===== src/rtl/spi_master_arbiter.sv =====
// Shares one MSB-first SPI master engine between NUM_REQ requesters, each with its own cs_n.
// Define SPI_ARB_RR_EN for round-robin arbitration; otherwise the lowest index wins.
module spi_master_arbiter #(
  parameter int NUM_REQ = 4,
  parameter int DATA_W  = 8,
  parameter int CLK_DIV = 2
) (
  input  logic                         clk,
  input  logic                         rst_n,
  input  logic [NUM_REQ-1:0]           req,
  input  logic [NUM_REQ*DATA_W-1:0]    tx_data,
  input  logic [NUM_REQ-1:0]           cpol,
  input  logic [NUM_REQ-1:0]           cpha,
  output logic [NUM_REQ-1:0]           gnt,
  output logic                         busy,
  output logic                         done,
  output logic [DATA_W-1:0]            rx_data,
  output logic [$clog2(NUM_REQ)-1:0]   rx_id,
  output logic                         sclk,
  output logic                         mosi,
  input  logic                         miso,
  output logic [NUM_REQ-1:0]           cs_n
);

  localparam int ID_W  = $clog2(NUM_REQ);
  localparam int DIV_W = $clog2(CLK_DIV + 1) + 1;
  localparam int TOG_W = $clog2(2 * DATA_W + 1);

  generate
    if (CLK_DIV < 1) begin : g_div_check
      $error("CLK_DIV must be >= 1");
    end
  endgenerate

  typedef enum logic [1:0] {IDLE, SETUP, XFER, HOLD} state_t;

  state_t              state_q, state_d;
  logic [DIV_W-1:0]    div_q, div_d;
  logic [TOG_W-1:0]    tog_q, tog_d;
  logic [DATA_W-1:0]   tx_q, tx_d;
  logic [DATA_W-1:0]   rxs_q, rxs_d;
  logic                cpol_q, cpol_d;
  logic                cpha_q, cpha_d;
  logic [ID_W-1:0]     id_q, id_d;
  logic [NUM_REQ-1:0]  gnt_q, gnt_d;
  logic                busy_q, busy_d;
  logic                done_q, done_d;
  logic [DATA_W-1:0]   rx_data_q, rx_data_d;
  logic [ID_W-1:0]     rx_id_q, rx_id_d;
  logic                sclk_q, sclk_d;
  logic                mosi_q, mosi_d;
  logic [NUM_REQ-1:0]  cs_n_q, cs_n_d;
  logic [ID_W-1:0]     win;

`ifdef SPI_ARB_RR_EN
  logic [ID_W-1:0]     ptr_q, ptr_d;
  int unsigned         rr_idx;

  // Scan from farthest to nearest so the last hit is the first requester after the pointer.
  always_comb begin
    win    = '0;
    rr_idx = 0;
    for (int unsigned k = 0; k < NUM_REQ; k++) begin
      rr_idx = (32'(ptr_q) + (NUM_REQ - 1 - k)) % NUM_REQ;
      if (req[rr_idx]) win = ID_W'(rr_idx);
    end
  end
`else
  always_comb begin
    win = '0;
    for (int unsigned k = NUM_REQ; k > 0; k--) begin
      if (req[k-1]) win = ID_W'(k - 1);
    end
  end
`endif

  always_ff @(posedge clk or negedge rst_n) begin
    if (!rst_n) begin
      state_q   <= IDLE;
      div_q     <= '0;
      tog_q     <= '0;
      tx_q      <= '0;
      rxs_q     <= '0;
      cpol_q    <= 1'b0;
      cpha_q    <= 1'b0;
      id_q      <= '0;
      gnt_q     <= '0;
      busy_q    <= 1'b0;
      done_q    <= 1'b0;
      rx_data_q <= '0;
      rx_id_q   <= '0;
      sclk_q    <= 1'b0;
      mosi_q    <= 1'b0;
      cs_n_q    <= '1;
`ifdef SPI_ARB_RR_EN
      ptr_q     <= '0;
`endif
    end else begin
      state_q   <= state_d;
      div_q     <= div_d;
      tog_q     <= tog_d;
      tx_q      <= tx_d;
      rxs_q     <= rxs_d;
      cpol_q    <= cpol_d;
      cpha_q    <= cpha_d;
      id_q      <= id_d;
      gnt_q     <= gnt_d;
      busy_q    <= busy_d;
      done_q    <= done_d;
      rx_data_q <= rx_data_d;
      rx_id_q   <= rx_id_d;
      sclk_q    <= sclk_d;
      mosi_q    <= mosi_d;
      cs_n_q    <= cs_n_d;
`ifdef SPI_ARB_RR_EN
      ptr_q     <= ptr_d;
`endif
    end
  end

  always_comb begin
    state_d   = state_q;
    div_d     = div_q;
    tog_d     = tog_q;
    tx_d      = tx_q;
    rxs_d     = rxs_q;
    cpol_d    = cpol_q;
    cpha_d    = cpha_q;
    id_d      = id_q;
    gnt_d     = '0;
    busy_d    = busy_q;
    done_d    = 1'b0;
    rx_data_d = rx_data_q;
    rx_id_d   = rx_id_q;
    sclk_d    = sclk_q;
    mosi_d    = mosi_q;
    cs_n_d    = cs_n_q;
`ifdef SPI_ARB_RR_EN
    ptr_d     = ptr_q;
`endif
    case (state_q)
      IDLE: begin
        busy_d = 1'b0;
        if (|req) begin
          gnt_d[win] = 1'b1;
          tx_d       = tx_data[32'(win)*DATA_W +: DATA_W];
          cpol_d     = cpol[win];
          cpha_d     = cpha[win];
          id_d       = win;
          busy_d     = 1'b1;
          sclk_d     = cpol[win];
          cs_n_d     = '1;
          cs_n_d[win] = 1'b0;
          mosi_d     = cpha[win] ? 1'b0 : tx_data[32'(win)*DATA_W + DATA_W - 1];
          rxs_d      = '0;
          div_d      = '0;
          tog_d      = '0;
          state_d    = SETUP;
`ifdef SPI_ARB_RR_EN
          ptr_d      = (32'(win) == NUM_REQ - 1) ? '0 : win + 1'b1;
`endif
        end
      end
      // The grant cycle itself sits in SETUP, so SETUP spans CLK_DIV+1 cycles.
      SETUP: begin
        if (div_q == DIV_W'(CLK_DIV)) begin
          div_d   = '0;
          state_d = XFER;
        end else begin
          div_d = div_q + 1'b1;
        end
      end
      XFER: begin
        if (div_q == DIV_W'(CLK_DIV - 1)) begin
          div_d  = '0;
          tog_d  = tog_q + 1'b1;
          sclk_d = ~sclk_q;
          if (tog_d[0]) begin
            if (cpha_q) begin
              mosi_d = tx_q[DATA_W-1];
              tx_d   = tx_q << 1;
            end else begin
              rxs_d = {rxs_q[DATA_W-2:0], miso};
            end
          end else begin
            if (cpha_q) begin
              rxs_d = {rxs_q[DATA_W-2:0], miso};
            end else if (tog_d != TOG_W'(2 * DATA_W)) begin
              mosi_d = tx_q[DATA_W-2];
              tx_d   = tx_q << 1;
            end
          end
          if (tog_d == TOG_W'(2 * DATA_W)) state_d = HOLD;
        end else begin
          div_d = div_q + 1'b1;
        end
      end
      HOLD: begin
        if (div_q == DIV_W'(CLK_DIV - 1)) begin
          div_d     = '0;
          cs_n_d    = '1;
          mosi_d    = 1'b0;
          done_d    = 1'b1;
          rx_data_d = rxs_q;
          rx_id_d   = id_q;
          state_d   = IDLE;
        end else begin
          div_d = div_q + 1'b1;
        end
      end
      default: state_d = IDLE;
    endcase
  end

  assign gnt     = gnt_q;
  assign busy    = busy_q;
  assign done    = done_q;
  assign rx_data = rx_data_q;
  assign rx_id   = rx_id_q;
  assign sclk    = sclk_q;
  assign mosi    = mosi_q;
  assign cs_n    = cs_n_q;

endmodule


===== config.mk =====
export PLATFORM = ihp-sg13g2
export DESIGN_NAME = spi_master_arbiter
export DESIGN_NICKNAME = d
export VERILOG_FILES = /design/src/rtl/spi_master_arbiter.sv
export SDC_FILE = /design/constraint.sdc
export NUM_CORES = 1
export LEC_CHECK = 0
export BUFFER_PORTS_ARGS = -buffer_cell sg13g2_buf_2
export CORE_MARGIN = 22
export CORE_UTILIZATION = 54
export CTS_CLUSTER_SIZE = 8
export DETAILED_ROUTE_END_ITERATION = 7
export HOLD_SLACK_MARGIN = 0.03
export PLACE_DENSITY = 0.87
export SYNTH_ARGS = -nofsm -noshare
export SYNTH_HDL_FRONTEND = slang
export SYNTH_SLANG_ARGS = --single-unit
export TNS_END_PERCENT = 5

===== constraint.sdc =====
create_clock -name clk -period 1.8 [get_ports clk]
set_input_delay 0.36 -clock clk [delete_from_list [all_inputs] [get_ports clk]]
set_output_delay 0.36 -clock clk [all_outputs]
set_load 0.01 [all_outputs]

===== ihp-sg13g2_excerpts/config.mk =====
# Some lines of ihp-sg13g2/config.mk
# The design's config.mk overrides what is set with ?=.
export DONT_USE_CELLS += \
sg13g2_lgcp_1 \
sg13g2_sighold \
sg13g2_slgcp_1 \
sg13g2_dfrbp_2
export IO_PLACER_V ?= Metal2
export IO_PLACER_H ?= Metal3
export CORE_MARGIN ?= 17.5
export PLACE_DENSITY ?= 0.65
export MIN_ROUTING_LAYER    ?= Metal2
export MAX_ROUTING_LAYER    ?= Metal5

===== ihp-sg13g2_excerpts/tech.lef =====
# Some lines of ihp-sg13g2/lef/sg13g2_tech.lef
LAYER Metal2
  TYPE ROUTING ;
  DIRECTION VERTICAL ;
  PITCH 0.48 ;
  WIDTH 0.20 ;
END Metal2
LAYER Metal3
  TYPE ROUTING ;
  DIRECTION HORIZONTAL ;
  PITCH 0.42 ;
  WIDTH 0.20 ;
END Metal3
LAYER Metal4
  TYPE ROUTING ;
  DIRECTION VERTICAL ;
  PITCH 0.48 ;
  WIDTH 0.20 ;
END Metal4
LAYER Metal5
  TYPE ROUTING ;
  DIRECTION HORIZONTAL ;
  PITCH 0.42 ;
  WIDTH 0.20 ;
END Metal5
# Some lines of ihp-sg13g2/lef/sg13g2_stdcell.lef
SITE CoreSite
  CLASS CORE ;
  SIZE 0.48 BY 3.78 ;
END CoreSite

===== ihp-sg13g2_excerpts/setRC.tcl =====
# Some lines of ihp-sg13g2/setRC.tcl
# Resistance in kohm and capacitance in pF, per um of wire. Final timing uses extracted values instead.
set_layer_rc -layer Metal2 -resistance 2.53519E-03 -capacitance 1.69121E-04
set_layer_rc -layer Metal3 -resistance 1.54329E-03 -capacitance 1.82832E-04
set_layer_rc -layer Metal4 -resistance 6.31424E-04 -capacitance 1.66454E-04
set_layer_rc -layer Metal5 -resistance 6.84051E-04 -capacitance 8.57431E-05
set_wire_rc -signal -resistance 2.07259E-03 -capacitance 1.73072E-04
set_wire_rc -clock -resistance 2.48603E-03 -capacitance 1.44812E-04

===== ihp-sg13g2_excerpts/cells.lib =====
/* Excerpt of the cell library that the flow read, with its values unchanged. It holds, for a
   selection of cell families, the type with the most total area after synthesis (run 1). Some cells
   of the worst setup path after layout (run 1) are included. Some of that path's arcs have their
   delay table, with only the index points near the path's slews and loads. Of an arc's conditions,
   only those that set its delay on the path are kept. The other tables are samples, cut to their
   first index points. Other cells, attributes and tables are omitted. */
/* ihp-sg13g2/lib/sg13g2_stdcell_typ_1p20V_25C.lib */
library (sg13g2_stdcell_typ_1p20V_25C) {
  delay_model : table_lookup;
  capacitive_load_unit (1,pf);
  leakage_power_unit : "1pW";
  time_unit : "1ns";
  voltage_unit : "1V";
  nom_temperature : 25;
  nom_voltage : 1.2;
  operating_conditions (sg13g2_stdcell_typ_1p20V_25C) {
    process : 1;
    temperature : 25;
    voltage : 1.2;
  }
  lu_table_template (TIMING_DELAY_7x7ds1) {
    variable_1 : input_net_transition;
    variable_2 : total_output_net_capacitance;
  }
  power_lut_template (passive_POWER_7x1ds1) {
    variable_1 : input_transition_time;
  }
  cell (sg13g2_a22oi_1) {
    area : 10.8486;
    pin (Y) {
      direction : "output";
      function : "!((A1*A2)+(B1*B2))";
      timing () {
        related_pin : "A2";
        timing_sense : negative_unate;
        timing_type : combinational;
        when : "(A1 * B1)";
        cell_rise (TIMING_DELAY_7x7ds1) {
          index_1 ("0.0186, 0.0966");
          index_2 ("0.0234, 0.039");
          values ( \
            "0.19217, 0.281642", \
            "0.225951, 0.315976" \
          );
        }
      }
    }
    pin (A1) {
      direction : "input";
      capacitance : 0.00310361;
    }
    pin (A2) {
      direction : "input";
      capacitance : 0.00309569;
    }
    pin (B1) {
      direction : "input";
      capacitance : 0.00303787;
    }
    pin (B2) {
      direction : "input";
      capacitance : 0.00301539;
    }
  }
  cell (sg13g2_buf_1) {
    area : 7.2576;
    pin (X) {
      direction : "output";
      function : "A";
      timing () {
        related_pin : "A";
        timing_sense : positive_unate;
        timing_type : combinational;
        cell_rise (TIMING_DELAY_7x7ds1) {
          index_1 ("0.0966, 0.174, 0.3294");
          index_2 ("0.001, 0.0234, 0.039");
          values ( \
            "0.0829743, 0.149228, 0.192875", \
            "0.103788, 0.170779, 0.214343", \
            "0.132908, 0.202704, 0.246186" \
          );
        }
      }
    }
    pin (A) {
      direction : "input";
      capacitance : 0.00226339;
    }
  }
  cell (sg13g2_dfrbpq_1) {
    area : 48.9888;
    cell_leakage_power : 510.516;
    pin (Q) {
      direction : "output";
      function : "IQ";
      timing () {
        related_pin : "CLK";
        timing_sense : non_unate;
        timing_type : rising_edge;
        cell_rise (TIMING_DELAY_7x7ds1) {
          index_1 ("0.0186, 0.0966, 0.174");
          index_2 ("0.0234, 0.039, 0.0648");
          values ( \
            "0.221556, 0.264872, 0.336742", \
            "0.259702, 0.303134, 0.374646", \
            "0.28525, 0.328671, 0.400172" \
          );
        }
      }
    }
    pin (CLK) {
      direction : "input";
      capacitance : 0.00276968;
      internal_power () {
        rise_power (passive_POWER_7x1ds1) {
          index_1 ("0.0186, 0.0966");
          values ( \
            "0.0110468, 0.0106605" \
          );
        }
      }
    }
    pin (D) {
      direction : "input";
      capacitance : 0.00141962;
    }
    pin (RESET_B) {
      direction : "input";
      capacitance : 0.00508666;
    }
    ff (IQ,IQN) {
      clear : "RESET_B'";
      clocked_on : "CLK";
      next_state : "D";
    }
  }
  cell (sg13g2_mux2_1) {
    area : 18.144;
    cell_leakage_power : 246.339;
    pin (X) {
      direction : "output";
      function : "(!S*A0)+(S*A1)";
    }
    pin (A0) {
      direction : "input";
      capacitance : 0.00278055;
    }
    pin (A1) {
      direction : "input";
      capacitance : 0.00288461;
    }
    pin (S) {
      direction : "input";
      capacitance : 0.00505031;
    }
  }
  cell (sg13g2_nand3b_1) {
    area : 12.7008;
    pin (Y) {
      direction : "output";
      function : "!(!A_N*B*C)";
      timing () {
        related_pin : "C";
        timing_sense : negative_unate;
        timing_type : combinational;
        cell_fall (TIMING_DELAY_7x7ds1) {
          index_1 ("0.0966, 0.174");
          index_2 ("0.001, 0.0234");
          values ( \
            "0.0852217, 0.226951", \
            "0.10193, 0.253028" \
          );
        }
      }
    }
    pin (A_N) {
      direction : "input";
      capacitance : 0.00222256;
    }
    pin (B) {
      direction : "input";
      capacitance : 0.00297309;
    }
    pin (C) {
      direction : "input";
      capacitance : 0.00298984;
    }
  }
  cell (sg13g2_o21ai_1) {
    area : 9.072;
    cell_leakage_power : 126.64;
    pin (Y) {
      direction : "output";
      function : "!((A1+A2)*B1)";
      timing () {
        related_pin : "A2";
        timing_sense : negative_unate;
        timing_type : combinational;
        cell_rise (TIMING_DELAY_7x7ds1) {
          index_1 ("0.0186, 0.0966, 0.174");
          index_2 ("0.001, 0.0234, 0.039");
          values ( \
            "0.0584838, 0.216364, 0.323736", \
            "0.0878974, 0.251992, 0.359716", \
            "0.108542, 0.286795, 0.394957" \
          );
        }
      }
      timing () {
        related_pin : "B1";
        timing_sense : negative_unate;
        timing_type : combinational;
        when : "(!A1 * A2)";
        cell_fall (TIMING_DELAY_7x7ds1) {
          index_1 ("0.0966, 0.174, 0.3294");
          index_2 ("0.001, 0.0234");
          values ( \
            "0.0513187, 0.164905", \
            "0.0623565, 0.198658", \
            "0.0764785, 0.250706" \
          );
        }
      }
    }
    pin (A1) {
      direction : "input";
      capacitance : 0.00337155;
    }
    pin (A2) {
      direction : "input";
      capacitance : 0.0033406;
    }
    pin (B1) {
      direction : "input";
      capacitance : 0.00320963;
    }
  }
  cell (sg13g2_or3_1) {
    area : 12.7008;
    pin (X) {
      direction : "output";
      function : "(A+B+C)";
      timing () {
        related_pin : "C";
        timing_sense : positive_unate;
        timing_type : combinational;
        cell_fall (TIMING_DELAY_7x7ds1) {
          index_1 ("0.174, 0.3294");
          index_2 ("0.001, 0.0234");
          values ( \
            "0.164365, 0.241043", \
            "0.199386, 0.278259" \
          );
        }
      }
    }
    pin (A) {
      direction : "input";
      capacitance : 0.00259423;
    }
    pin (B) {
      direction : "input";
      capacitance : 0.00252763;
    }
    pin (C) {
      direction : "input";
      capacitance : 0.00240308;
    }
  }
}

---- After elaboration in Yosys (flattened, before gate mapping) ----
Index checks and enable logic that the tools add are counted.
word-level totals
  flip-flop bits (word level) ............. 51
  output and inout bits ................... 22
cells by class
  reductions and logical operators ........ 15
  bitwise gates (word level) .............. 2
  add/subtract/negate cells ............... 4
  mux-type cells .......................... 58
  shift operators ......................... 1
  equality and inequality tests ........... 17
  $lt $le $gt $ge ......................... 3
operators with widths
  kind                                                                           count
  8-bit 2-to-1 mux                                                               11
  32-bit by 6-bit less-than comparator with 1-bit output, second input constant  1
  8-bit one-hot mux with 2 select lines                                          2
  32-bit by 6-bit variable part select with 8-bit output                         1
  2-bit 2-to-1 mux                                                               9
  1-bit 2-to-1 mux                                                               17
  4-bit 2-to-1 mux                                                               4
  3-bit != test, second input constant                                           5
  5-bit 2-to-1 mux                                                               2
  2-bit != test, second input constant                                           5
  5-bit one-hot mux with 2 select lines                                          1
  5-bit AND reduction                                                            2
  3-bit 2-to-1 mux                                                               3
  3-bit one-hot mux with 3 select lines                                          1
  2-bit one-hot mux with 4 select lines                                          1
  4-bit one-hot mux with 2 select lines                                          1
  7-bit AND reduction                                                            1
  6-bit by 1-bit subtractor with 7-bit output, second input constant             1
  5-bit by 4-bit adder with 6-bit output, second input constant                  1
  3-bit AND reduction                                                            2
  6-bit AND reduction                                                            1
  5-bit by 1-bit adder with 5-bit output, second input constant                  1
  1-bit binary-select mux with 5-bit select                                      1
  5-bit == test, second input constant                                           1
  21 further kinds                                                               25

---- Logic depth before layout (Yosys ltp) ----
Gate-level depths: netlist (run 1).
  depth in word-level cells ............... 11
  mapped depth ............................ 8

---- Worst setup path before layout (run 1) ----
No wires, ideal clock.
  kind .................................... in2reg
  from .................................... input req[0]
  to ...................................... register tx_q[1]
  arrival time ............................ 1.136 ns
  buffers on the path ..................... 2
  stages .................................. 6
  slack ................................... 0.546 ns
  library setup time ...................... 0.118 ns
  cells stage by stage .................... buf_16 -> or2_1 -> o21ai_1 -> a22oi_1 -> buf_8 -> mux2_1
between the ends
  cells in the longest elaborated chain, start to end .. 4
ends and longest elaborated chain
  item                                                    RTL line  source
  start, declared                                         10        input logic [NUM_REQ-1:0] req,
  2-bit 2-to-1 mux                                        72        if (req[k-1]) win = ID_W'(k - 1);
  32-bit by 6-bit variable part select with 8-bit output  146       tx_d = tx_data[32'(win)*DATA_W +: DATA_W];
  8-bit 2-to-1 mux                                        144       if (|req) begin
  8-bit one-hot mux with 2 select lines                   141       case (state_q)
  end signal, assigned                                    102       tx_q <= tx_d;
  end, declared                                           40        logic [DATA_W-1:0] tx_q, tx_d;
Parallel ways exist; a longest one is shown, timed or not. The select of a mux whose other input is x is not followed.
A chain may end at the register's enable or synchronous reset.

---- Final worst setup path (run 1) ----
  from .................................... register div_q[0]
  to ...................................... register tx_q[2]
between the ends
  cells in the longest elaborated chain, start to end .. 3
ends and longest elaborated chain
  item                                      RTL line  source
  start, declared                           38        logic [DIV_W-1:0] div_q, div_d;
  start signal, assigned                    100       div_q <= div_d;
  3-bit by 1-bit == test with 1-bit output  174       if (div_q == DIV_W'(CLK_DIV - 1)) begin
  2-bit != test (no source line)            -
  6-bit AND reduction (no source line)      -
No other way between the ends.

---- Cells and area after synthesis (run 1), for the excerpt's cell types ----
instances and area
  cell type                      count  area (um^2)
  dfrbpq_1                       51     2498.4
  mux2_1                         21     381.0
  o21ai_1                        23     208.7
  buf_1                          8      58.1
  a22oi_1                        5      54.2
  nand3b_1                       3      38.1
  or3_1                          2      25.4
  types not in the excerpt (26)  146    1460.6
  all cells                      259    4724.5

---- Slew, load and delay along the final worst setup path (run 1) ----
Extracted parasitics: loads include the wires, and delays are computed at the effective capacitance, not at the whole load.
start of the path
  kind .................................... reg2reg
  clock arrival at the launching flip-flop .. 0.2279 ns
arcs
  cell type  arc     edge in and out  input wire delay (ns)  input slew (ns)  load capacitance (pF)  arc delay (ns)
  dfrbpq_1   CLK->Q  rise->rise       0.0000                 0.0496           0.0328                 0.2625
  nand3b_1   C->Y    rise->fall       0.0005                 0.1383           0.0207                 0.2230
  or3_1      C->X    fall->fall       0.0001                 0.1970           0.0172                 0.2252
  a22oi_1    A2->Y   fall->rise       0.0002                 0.0804           0.0260                 0.2341
  buf_1      A->X    rise->rise       0.0001                 0.2488           0.0360                 0.2208
  o21ai_1    B1->Y   rise->fall       0.0007                 0.1529           0.0052                 0.0840
  o21ai_1    A2->Y   fall->rise       0.0000                 0.0631           0.0044                 0.0998
end of the path
  arrival time ............................ 1.5789 ns
  data required time ...................... 1.8968 ns
  slack ................................... 0.3180 ns

==> results of run 1 <==
layer usage:
layer   track usage [%]  routed length [microns]  up-vias
Metal3             11.6                     4490       52
Metal2             16.3                     4790      994
Metal4                0                      163        0
Metal5                0                        0        -
Metal1                -                        -     1128
sequential cells by signal (all words and copies together), names as in the netlist:
| signal | flops |
|---|---|
| rx_id | 2 |
| mosi | 1 |
| sclk | 1 |
| busy | 1 |
| rx_data | 8 |
| cs_n | 4 |
| id_q | 2 |
| cpha_q | 1 |
| gnt | 4 |
| tx_q | 8 |
| done | 1 |
| rxs_q | 8 |
| tog_q | 5 |
| div_q | 3 |
| state_q | 2 |
kinds of logic after synthesis:
| family | count (synthesis) | share of synthesized area, % |
|---|---|---|
| compound gates | 66 | 14.9 |
| buf+inv | 27 | 5.38 |
| mux | 21 | 8.06 |
| simple gates | 90 | 17.5 |
| xor+xnor | 4 | 1.23 |
| flops | 51 | 52.9 |
layout by cell type (no fill, tap or decap), types with 3 or more instances in the layout:
master / n
sg13g2_nand4_1: 3
sg13g2_o21ai_1: 23
sg13g2_nand2b_1: 10
sg13g2_a21oi_1: 16
sg13g2_nand3_1: 13
sg13g2_and2_1: 15
sg13g2_a221oi_1: 9
sg13g2_mux2_1: 21
sg13g2_inv_1: 18
sg13g2_nor2_2: 3
sg13g2_nand3b_1: 3
sg13g2_nor2_1: 11
sg13g2_a22oi_1: 5
sg13g2_nor2b_1: 6
sg13g2_buf_2: 68
sg13g2_a21o_1: 12
sg13g2_buf_4: 9
sg13g2_dfrbpq_1: 51
sg13g2_buf_1: 23
sg13g2_or2_1: 4
sg13g2_nand2_1: 12
critical path, cell delays in order (launching register included):
cell	delay [ns]
sg13g2_dfrbpq_1	0.26
sg13g2_nand3b_1	0.22
sg13g2_or3_1	0.23
sg13g2_a22oi_1	0.23
sg13g2_buf_1	0.22
sg13g2_o21ai_1	0.08
sg13g2_o21ai_1	0.10
where the power goes:
group	internal, mW	switching [mW]	total [mW]
Clock	0.193	0.236	0.429
Sequential	2.01	0.164	2.18
Combinational	0.570	0.610	1.18
area by class of cell:
class                   instances  area, sq um  area share (%)
clock inverters                 5         27.2           0.496
inverters                      13         70.8            1.29
clock buffers                   9          131            2.38
multi-input cells             181         1970            36.0
repair buffers                 91          784            14.3
flip-flops and latches         51         2500            45.6
worst max path at each step:
stage / start / end / slack, ns
2_1_floorplan: req[0] / tx_q[1] / 0.55
3_3_place_gp: req[1] / sclk / 0.39
3_5_place_dp: req[1] / sclk / 0.36
4_1_cts: div_q[0] / tx_q[2] / 0.37
5_1_grt: div_q[0] / tx_q[4] / 0.27
6_report: div_q[0] / tx_q[2] / 0.32
==> metrics.txt, run 1 <==
H-tree Lvls 3; final antenna diode count 0; number of max-fanout violations in the final report 0; area leader, netlist sg13g2_dfrbpq_1; worst clock skew on the final layout between 0.004 and 0.005 ns; CP Class flip-flop to flip-flop; worst-case register-to-register setup slack about 0.32 ns; ratio of cells with drive above 1 in the final layout around a quarter; final worst setup slack about 0.32 ns; most frequent cell after synthesis sg13g2_dfrbpq_1; Total Routing Usage GR under 10%; Gate Count Post-Synth between 200 and 300; total standard cell area after synthesis between 4000 and 5000 sq um; # DRC 0; Clk Latency, worst-skew pair around 0.23 ns; nets a little under 400; final wirelength between 9 and 10 mm; post-cts repair resize count 0; DR vias between 2000 and 2500; post-layout utilization of the core 64.9%; count of placed standard cells in the final layout, fillers left out 350; net count of the mapped netlist around 300; yosys warns 1; result of the run finished clean; Post-CTS Repair Setup Buffers 0; maximum fanout along the worst path 8; number of I/O port buffers 68; share of the synthesized area in the top cell type between 50% and 60%; Least-Margin Pin Slew ~0.28 ns; unrepaired setup endpoints after global routing false; crit share post-route between 80% and 90%; vertical extent of the die around 140 microns; r2r worst-path depth 6; Slew Limit Fails 0; peak supply drop ~0.006 V; Leak ~210 nW; path category of the worst min-delay check flip-flop to flip-flop; CTS tree done; number of placement rows 24; overflow left after global routing 0; Die X-Extent 138 microns; length of the first detailed-routing pass in iterations 4; Final GP Congestion around 0.58; max cap viols 0; total of flip-flops plus latches after synthesis between 50 and 60; worst min-delay path endpoint tx_q[5]; area of the die between 15000 and 20000 sq um; clock transition at the register clock pins on the worst setup and hold paths after CTS 0.05 ns; Worst Hold Launch tx_q[5]; relative slew slack 88.8%; number of nets with antenna violations after detailed routing 0; cell types occupying the most area after synthesis sg13g2_dfrbpq_1, sg13g2_mux2_1, sg13g2_o21ai_1, sg13g2_a21o_1, sg13g2_a21oi_1; tap cell count 0; count of unique library cells instantiated by Yosys 33; final-report setup violation count 0; post-placement worst setup slack ~0.36 ns; half-perimeter wire length after placement between 7 and 8 mm; Num Clock Sinks 51; maximum buffer depth of the clock tree 2; instance count along the most critical hold path 2; power density cells between 600 and 700 nW/um^2; routed length per placed instance approximately 27 microns; number of DRC markers in iteration 0 132; Area growth syn-to-layout 16.1%; overall power ~3.8 mW; via count normalized by instance count 6.21; initial antenna violation count 0; # fillers ~420; number of buffers created by CTS 9; Ports 69; share of synthesized area occupied by flip-flops and latches a little over half; commonest cells in the synthesized netlist sg13g2_dfrbpq_1, sg13g2_o21ai_1, sg13g2_mux2_1; clock root buffer master sg13g2_buf_4; pin count of the biggest net entering global routing 9; Req. time, crit path between 1.5 and 2 ns; arrival time of data at the critical path endpoint between 1.5 and 2 ns; count of final hold-check violations 0; Peak Freq 675 MHz; Final Instance Area around 5500 sq um; synthesized area divided by synthesized cell count between 15 and 20 sq um; # hold bufs at CTS 0; Placed Instance Area ~5300 sq um; vias in the first global route 2311; launching element type of the critical path flip-flop; launching point of the worst reg2reg path div_q[0]; type of element capturing the critical path flip-flop; # placed instances 336; Final Hold Slack around 0.31 ns; shortest period the worst path allows approximately 1.5 ns; Reg2Reg Capture Point tx_q[2]; first-pass GRT wire length 14.7 mm; core area between 8000 and 9000 sq um; Initial Utilization a little under three fifths; sum of negative setup slack 0 ns; ys flop type sg13g2_dfrbpq_1
Power figures use the tool's default switching activity.
==> run 2: changes to the inputs <==
--- a/config.mk
+++ b/config.mk
@@ -7,11 +7,11 @@
 export LEC_CHECK = 0
 export BUFFER_PORTS_ARGS = -buffer_cell sg13g2_buf_2
 export CORE_MARGIN = 22
-export CORE_UTILIZATION = 54
+export CORE_UTILIZATION = 49
 export CTS_CLUSTER_SIZE = 8
 export DETAILED_ROUTE_END_ITERATION = 7
 export HOLD_SLACK_MARGIN = 0.03
-export PLACE_DENSITY = 0.87
+export PLACE_DENSITY = 0.83
 export SYNTH_ARGS = -nofsm -noshare
 export SYNTH_HDL_FRONTEND = slang
 export SYNTH_SLANG_ARGS = --single-unit
==> constraint.sdc (replaced) <==
create_clock -name clk -period 1.25 [get_ports clk]
set_input_delay 0.25 -clock clk [delete_from_list [all_inputs] [get_ports clk]]
set_output_delay 0.25 -clock clk [all_outputs]
set_load 0.01 [all_outputs]
==> metrics.txt, run 2 (synthesized netlist as in run 1, its figures left out) <==
Least-Margin Pin Slew 0.280 ns (-0.000637 ns); via count normalized by instance count 5.89 (-5.1%); Initial Utilization 51.1% (-4.9 points); number of max-fanout violations in the final report 0 (unchanged); clock root buffer master sg13g2_buf_4; vias in the first global route 2257 (-2.3%); Placed Instance Area 5470 sq um (+2.8%); Num Clock Sinks 51 (unchanged); count of final hold-check violations 0 (unchanged); CP startpoint state_q[1]; length of the first detailed-routing pass in iterations 4 (unchanged); area of the die 20200 sq um (+6.9%); pin count of the biggest net entering global routing 9 (unchanged); Clk network pwr share 11.2% (about the same); initial antenna violation count 0 (unchanged); CTS tree done; # hold bufs at CTS 0 (unchanged); first-pass GRT wire length 14.5 mm (-1.4%); sequential share of power 55.9% (-1.6 points); crit share post-route 94.5% (+12 points); number of placement rows 25 (+4.2%); clock transition at the register clock pins on the worst setup and hold paths after CTS 0.05 ns (about the same); final-report setup violation count 0 (unchanged); Total Routing Usage GR 6.54% (-0.28 points); Post-CTS Repair Setup Buffers 0 (unchanged); CP Class flip-flop to flip-flop; # fillers 488 (+16%); launching element type of the critical path flip-flop; number of nets with antenna violations after detailed routing 0 (unchanged); Ports 69 (unchanged); tap cell count 0 (unchanged); path category of the worst min-delay check input pin to async pin; result of the run finished clean; Peak Freq 846 MHz (+25%); nets 411 (+4.3%); post-layout utilization of the core 60.9% (-4.0 points); worst-case register-to-register setup slack 0.07 ns (-0.25 ns); final wirelength 9.53 mm (+0.92%); Area growth syn-to-layout 19.3%; # DRC 0 (unchanged); Req. time, crit path 1.37 ns (-0.53 ns); count of placed standard cells in the final layout, fillers left out 367 (+4.9%); ratio of cells with drive above 1 in the final layout 24.8% (+1.1 points); core area 9250 sq um (+9.5%); DR vias 2163 (-0.51%); worst clock skew on the final layout 0.00578 ns (+0.000935 ns); net switching power of the design 1.47 mW (+45%); unrepaired setup endpoints after global routing false; type of element capturing the critical path flip-flop; number of DRC markers in iteration 0 86 (-35%); most frequent cells in the layout sg13g2_buf_2, sg13g2_dfrbpq_1, sg13g2_buf_1, sg13g2_o21ai_1, sg13g2_mux2_1; Leak 257 nW (+19%); maximum fanout along the worst path 8 (unchanged); shortest period the worst path allows 1.18 ns (-0.300 ns); number of I/O port buffers 68 (unchanged); launching point of the worst reg2reg path state_q[1]; post-cts repair resize count 0 (unchanged); half-perimeter wire length after placement 7.92 mm (+3.9%); arrival time of data at the critical path endpoint 1.30 ns (-0.28 ns); Slew Limit Fails 0 (unchanged); # placed instances 353 (+5.1%); final antenna diode count 0 (unchanged); Die X-Extent 142 microns (+3.4%); commonest non-fill, non-tap cell in the layout sg13g2_buf_2; power density cells 984 nW/um^2 (+43%); maximum buffer depth of the clock tree 2 (unchanged); number of buffers created by CTS 9 (unchanged); max cap viols 0 (unchanged); Clk Latency, worst-skew pair 0.23 ns (about the same); Final GP Congestion 0.596 (+2.1%); vertical extent of the die 142 microns (+3.4%); internal power component 4.08 mW (+47%); H-tree Lvls 3 (unchanged); Sw Share 26.5% (-0.21 points); overflow left after global routing 0 (unchanged); routed length per placed instance 26.0 microns (-3.8%); peak supply drop 0.0108 V (+84%); combinational cell fraction of total power 32.9% (+1.7 points); relative slew slack 88.8% (about the same); Final Instance Area 5640 sq um (+2.8%)
[run 2: cell types whose count changed in the layout (fill, tap and decap cells not counted)]
| cell | before | now |
|---|---|---|
| sg13g2_buf_1 | 23 | 33 |
| sg13g2_buf_2 | 68 | 74 |
| sg13g2_and2_1 | 15 | 14 |
| sg13g2_and2_2 | 0 | 1 |
| sg13g2_buf_8 | 0 | 1 |
[run 2: metrics by stage]
step	total power [mW]	hold slack [ns]	TNS, ns	setup WS, ns
5_1_grt	5.83	0.237	0	0.00598
3_5_place_dp	4.95	0.280	-0.0297	-0.0195
2_1_floorplan	4.41	0.261	0	0.106
6_report	5.54	0.253	0	0.0683
3_3_place_gp	4.88	0.282	0	0.0395
4_1_cts	5.57	0.245	0	0.0660
[run 2: cell type report]
cell class | count | area [sq um] | area share [%]
clock buffers | 9 | 131 | 2.32
multi-input cells | 181 | 1970 | 35.0
flip-flops and latches | 51 | 2500 | 44.3
inverters | 13 | 70.8 | 1.26
repair buffers | 108 | 934 | 16.6
clock inverters | 5 | 27.2 | 0.483
[run 2: worst max-delay path, cell delays in order, from the launching register on]
cell,delay (ns)
sg13g2_dfrbpq_1,0.19
sg13g2_buf_2,0.10
sg13g2_or2_1,0.17
sg13g2_a21oi_2,0.12
sg13g2_nor2_2,0.06
sg13g2_a21o_1,0.24
sg13g2_mux2_1,0.19
[run 2: worst paths after layout]
check / to / cells after the start
min in group clk: tx_q[2] / 3
max: rxs_q[3] / 6
max reg2reg: rxs_q[3] / 6
min: mosi / 1
max in group asynchronous: rx_data[2] / 4
min reg2reg: busy / 2
[run 2: routing by layer]
layer | vias up | GRT usage (%) | wire, microns
Metal1 | 1164 | - | -
Metal2 | 958 | 14.8 | 4540
Metal3 | 41 | 11.6 | 4730
Metal4 | 0 | 0.0938 | 257
Metal5 | - | 0 | 0
[run 2: power by group through the flow]
stage	clock [mW]	sequential, mW	combinational (mW)
5_1_grt	0.690	3.14	2.00
6_report	0.621	3.10	1.82
2_1_floorplan	0	3.11	1.31
4_1_cts	0.641	3.10	1.83
3_5_place_dp	0	3.13	1.83
3_3_place_gp	0	3.12	1.76
==> run 3: changes to the inputs <==
--- a/config.mk
+++ b/config.mk
@@ -12,6 +12,7 @@
 export DETAILED_ROUTE_END_ITERATION = 7
 export HOLD_SLACK_MARGIN = 0.03
 export PLACE_DENSITY = 0.83
+export REMOVE_ABC_BUFFERS = 1
 export SYNTH_ARGS = -nofsm -noshare
 export SYNTH_HDL_FRONTEND = slang
 export SYNTH_SLANG_ARGS = --single-unit
==> metrics.txt, run 3 (synthesized netlist as in run 1, its figures left out) <==
largest delay contributor family on the critical path buffers and inverters; Placed Instance Area 5430 sq um (-0.86%); Final GP Congestion 0.568 (-4.6%); Least-Margin Pin Slew 0.236 ns (-0.0432 ns); arrival time of data at the critical path endpoint 1.31 ns (about the same); Worst Hold Launch req[0]; clock root buffer master sg13g2_buf_4; DR vias 2221 (+2.7%); CTS tree done; count of placed standard cells in the final layout, fillers left out 361 (-1.6%); type of element capturing the critical path flip-flop; overflow left after global routing 0 (unchanged); number of max-fanout violations in the final report 0 (unchanged); Critical Path Max Stage Delay 0.25 ns (about the same); nets 405 (-1.5%); vias in the first global route 2259 (+0.089%); instance count along the most critical hold path 2; r2r worst-path depth 7 (+1); unrepaired setup endpoints after global routing true; relative slew slack 90.6% (+1.7 points); crit share post-route 94.8% (+0.30 points); number of I/O port buffers 68 (unchanged); Peak Freq 844 MHz (-0.31%); commonest non-fill, non-tap cell in the layout sg13g2_buf_2; half-perimeter wire length after placement 7.61 mm (-3.9%); worst-case register-to-register setup slack 0.06 ns (about the same); # fillers 482 (-1.2%); ratio of cells with drive above 1 in the final layout 25.8% (+0.97 points); net switching power of the design 1.47 mW (-0.19%); combinational cell fraction of total power 32.7% (-0.2 points); Req. time, crit path 1.37 ns (about the same); Total Routing Usage GR 6.47% (-0.071 points); first-pass GRT wire length 14.4 mm (-0.35%); initial antenna violation count 0 (unchanged); CP Class flip-flop to flip-flop; via count normalized by instance count 6.15 (+4.4%); final antenna diode count 0 (unchanged); Initial Utilization 51.1% (unchanged); vertical extent of the die 142 microns (unchanged); number of nets with antenna violations after detailed routing 0 (unchanged); internal power component 4.08 mW (about the same); max cap viols 0 (unchanged); maximum buffer depth of the clock tree 2 (unchanged); number of buffers created by CTS 9 (unchanged); worst min-delay path endpoint gnt[0]; path category of the worst min-delay check input pin to flip-flop; Buf+Inv Stages, Crit Path 2 (+1); Num Clock Sinks 51 (unchanged); peak supply drop 0.0156 V (+45%); Final Instance Area 5600 sq um (-0.68%); # hold bufs at CTS 0 (unchanged); Slew Limit Fails 0 (unchanged); count of final hold-check violations 0 (unchanged); number of DRC markers in iteration 0 81 (-5.8%); length of the first detailed-routing pass in iterations 4 (unchanged); series of cell instances along the critical path nor2b_1, buf_2, buf_1, a21o_1, a221oi_1, a22oi_1, mux2_1; area of the die 20200 sq um (unchanged); sequential share of power 55.9% (about the same); CP max-delay cell sg13g2_dfrbpq_1; Ports 69 (unchanged); Die X-Extent 142 microns (unchanged); number of placement rows 25 (unchanged); maximum fanout along the worst path 7 (-1); final-report setup violation count 0 (unchanged); final wirelength 9.44 mm (-0.97%); Clk Latency, worst-skew pair 0.24 ns (about the same); clock transition at the register clock pins on the worst setup and hold paths after CTS 0.05 ns (about the same); worst clock skew on the final layout 0.00819 ns (+0.00241 ns); most frequent cells in the layout sg13g2_buf_2, sg13g2_dfrbpq_1, sg13g2_buf_1, sg13g2_o21ai_1, sg13g2_mux2_1; power density cells 990 nW/um^2 (+0.66%); # placed instances 347 (-1.7%); tap cell count 0 (unchanged); routed length per placed instance 26.1 microns (+0.68%); result of the run finished clean; Sw Share 26.4% (-0.045 points); pin count of the biggest net entering global routing 9 (unchanged); shortest period the worst path allows 1.19 ns (+0.00370 ns); Leak 259 nW (+0.88%); Area growth syn-to-layout 18.5%; launching point of the worst reg2reg path state_q[0]; H-tree Lvls 3 (unchanged); launching element type of the critical path flip-flop; Clk network pwr share 11.3% (about the same); Reg2Reg Capture Point tx_q[1]; core area 9250 sq um (unchanged); # DRC 0 (unchanged)
## run 3: changes by cell type in the layout (fill, tap and decap cells not counted)
| cell | delta |
|---|---|
| sg13g2_nor2_2 | +1 |
| sg13g2_buf_1 | -6 |
| sg13g2_a21o_1 | -1 |
| sg13g2_nor2_1 | -1 |
| sg13g2_a21o_2 | +1 |
## run 3: worst max-delay path by stage
| stage | start | cells past startpoint | endpoint | slack [ns] |
|---|---|---|---|---|
| 2_1_floorplan | state_q[1] | 3 | rxs_q[0] | -0.02 |
| 3_3_place_gp | req[1] | 6 | mosi | 0.02 |
| 3_5_place_dp | req[1] | 6 | mosi | 0.02 |
| 4_1_cts | state_q[1] | 6 | cs_n[3] | 0.03 |
| 5_1_grt | state_q[0] | 7 | tx_q[1] | -0.03 |
| 6_report | state_q[0] | 7 | tx_q[1] | 0.06 |
## run 3: layout make-up
class | count | area, sq um | share of cell area, %
Timing Repair Buffer | 102 | 891 | 15.9
Clock inverter | 5 | 27.2 | 0.486
Clock buffer | 9 | 131 | 2.33
Inverter | 13 | 70.8 | 1.26
Sequential cell | 51 | 2500 | 44.6
Multi-Input combinational cell | 181 | 1980 | 35.4
## run 3: through the flow
step	setup slack, ns	hold WS, ns	TNS (ns)	util (%)	total power [mW]
floorplan	-0.0222	0.261	-0.193	-	4.25
global placement	0.0191	0.281	0	58.6	4.85
detailed placement	0.0208	0.284	0	58.6	4.92
CTS	0.0269	0.246	0	60.4	5.53
global route	-0.0346	0.236	-0.0708	60.5	5.83
finish	0.0646	0.247	0	60.5	5.54
## run 3: repair_timing
item / in CTS / in global routing
setup buffers: 0 / 0
pin swaps: 0 / 1
endpoints found under the hold margin: 0 / 0
endpoints found under the setup margin: 1 / 20
resized for setup: 1 / 5
## run 3: routing by layer
| metal | global-route usage [%] | vias up | share of wire (%) | routed length (microns) |
|---|---|---|---|---|
| Metal1 | - | 1149 | - | - |
| Metal2 | 15.8 | 1025 | 50 | 4730 |
| Metal3 | 10.7 | 47 | 47 | 4480 |
| Metal4 | 0 | 0 | 2.5 | 233 |
| Metal5 | 0 | - | 0 | 0 |
## run 3: power groups by stage
stage                     Combinational, mW  Clock (mW)  Sequential [mW]
after floorplan                        1.12           0             3.13
after global placement                 1.73           0             3.12
after detailed placement               1.78           0             3.13
after CTS                              1.79       0.642             3.10
after global routing                   1.99       0.697             3.14
final                                  1.81       0.629             3.10
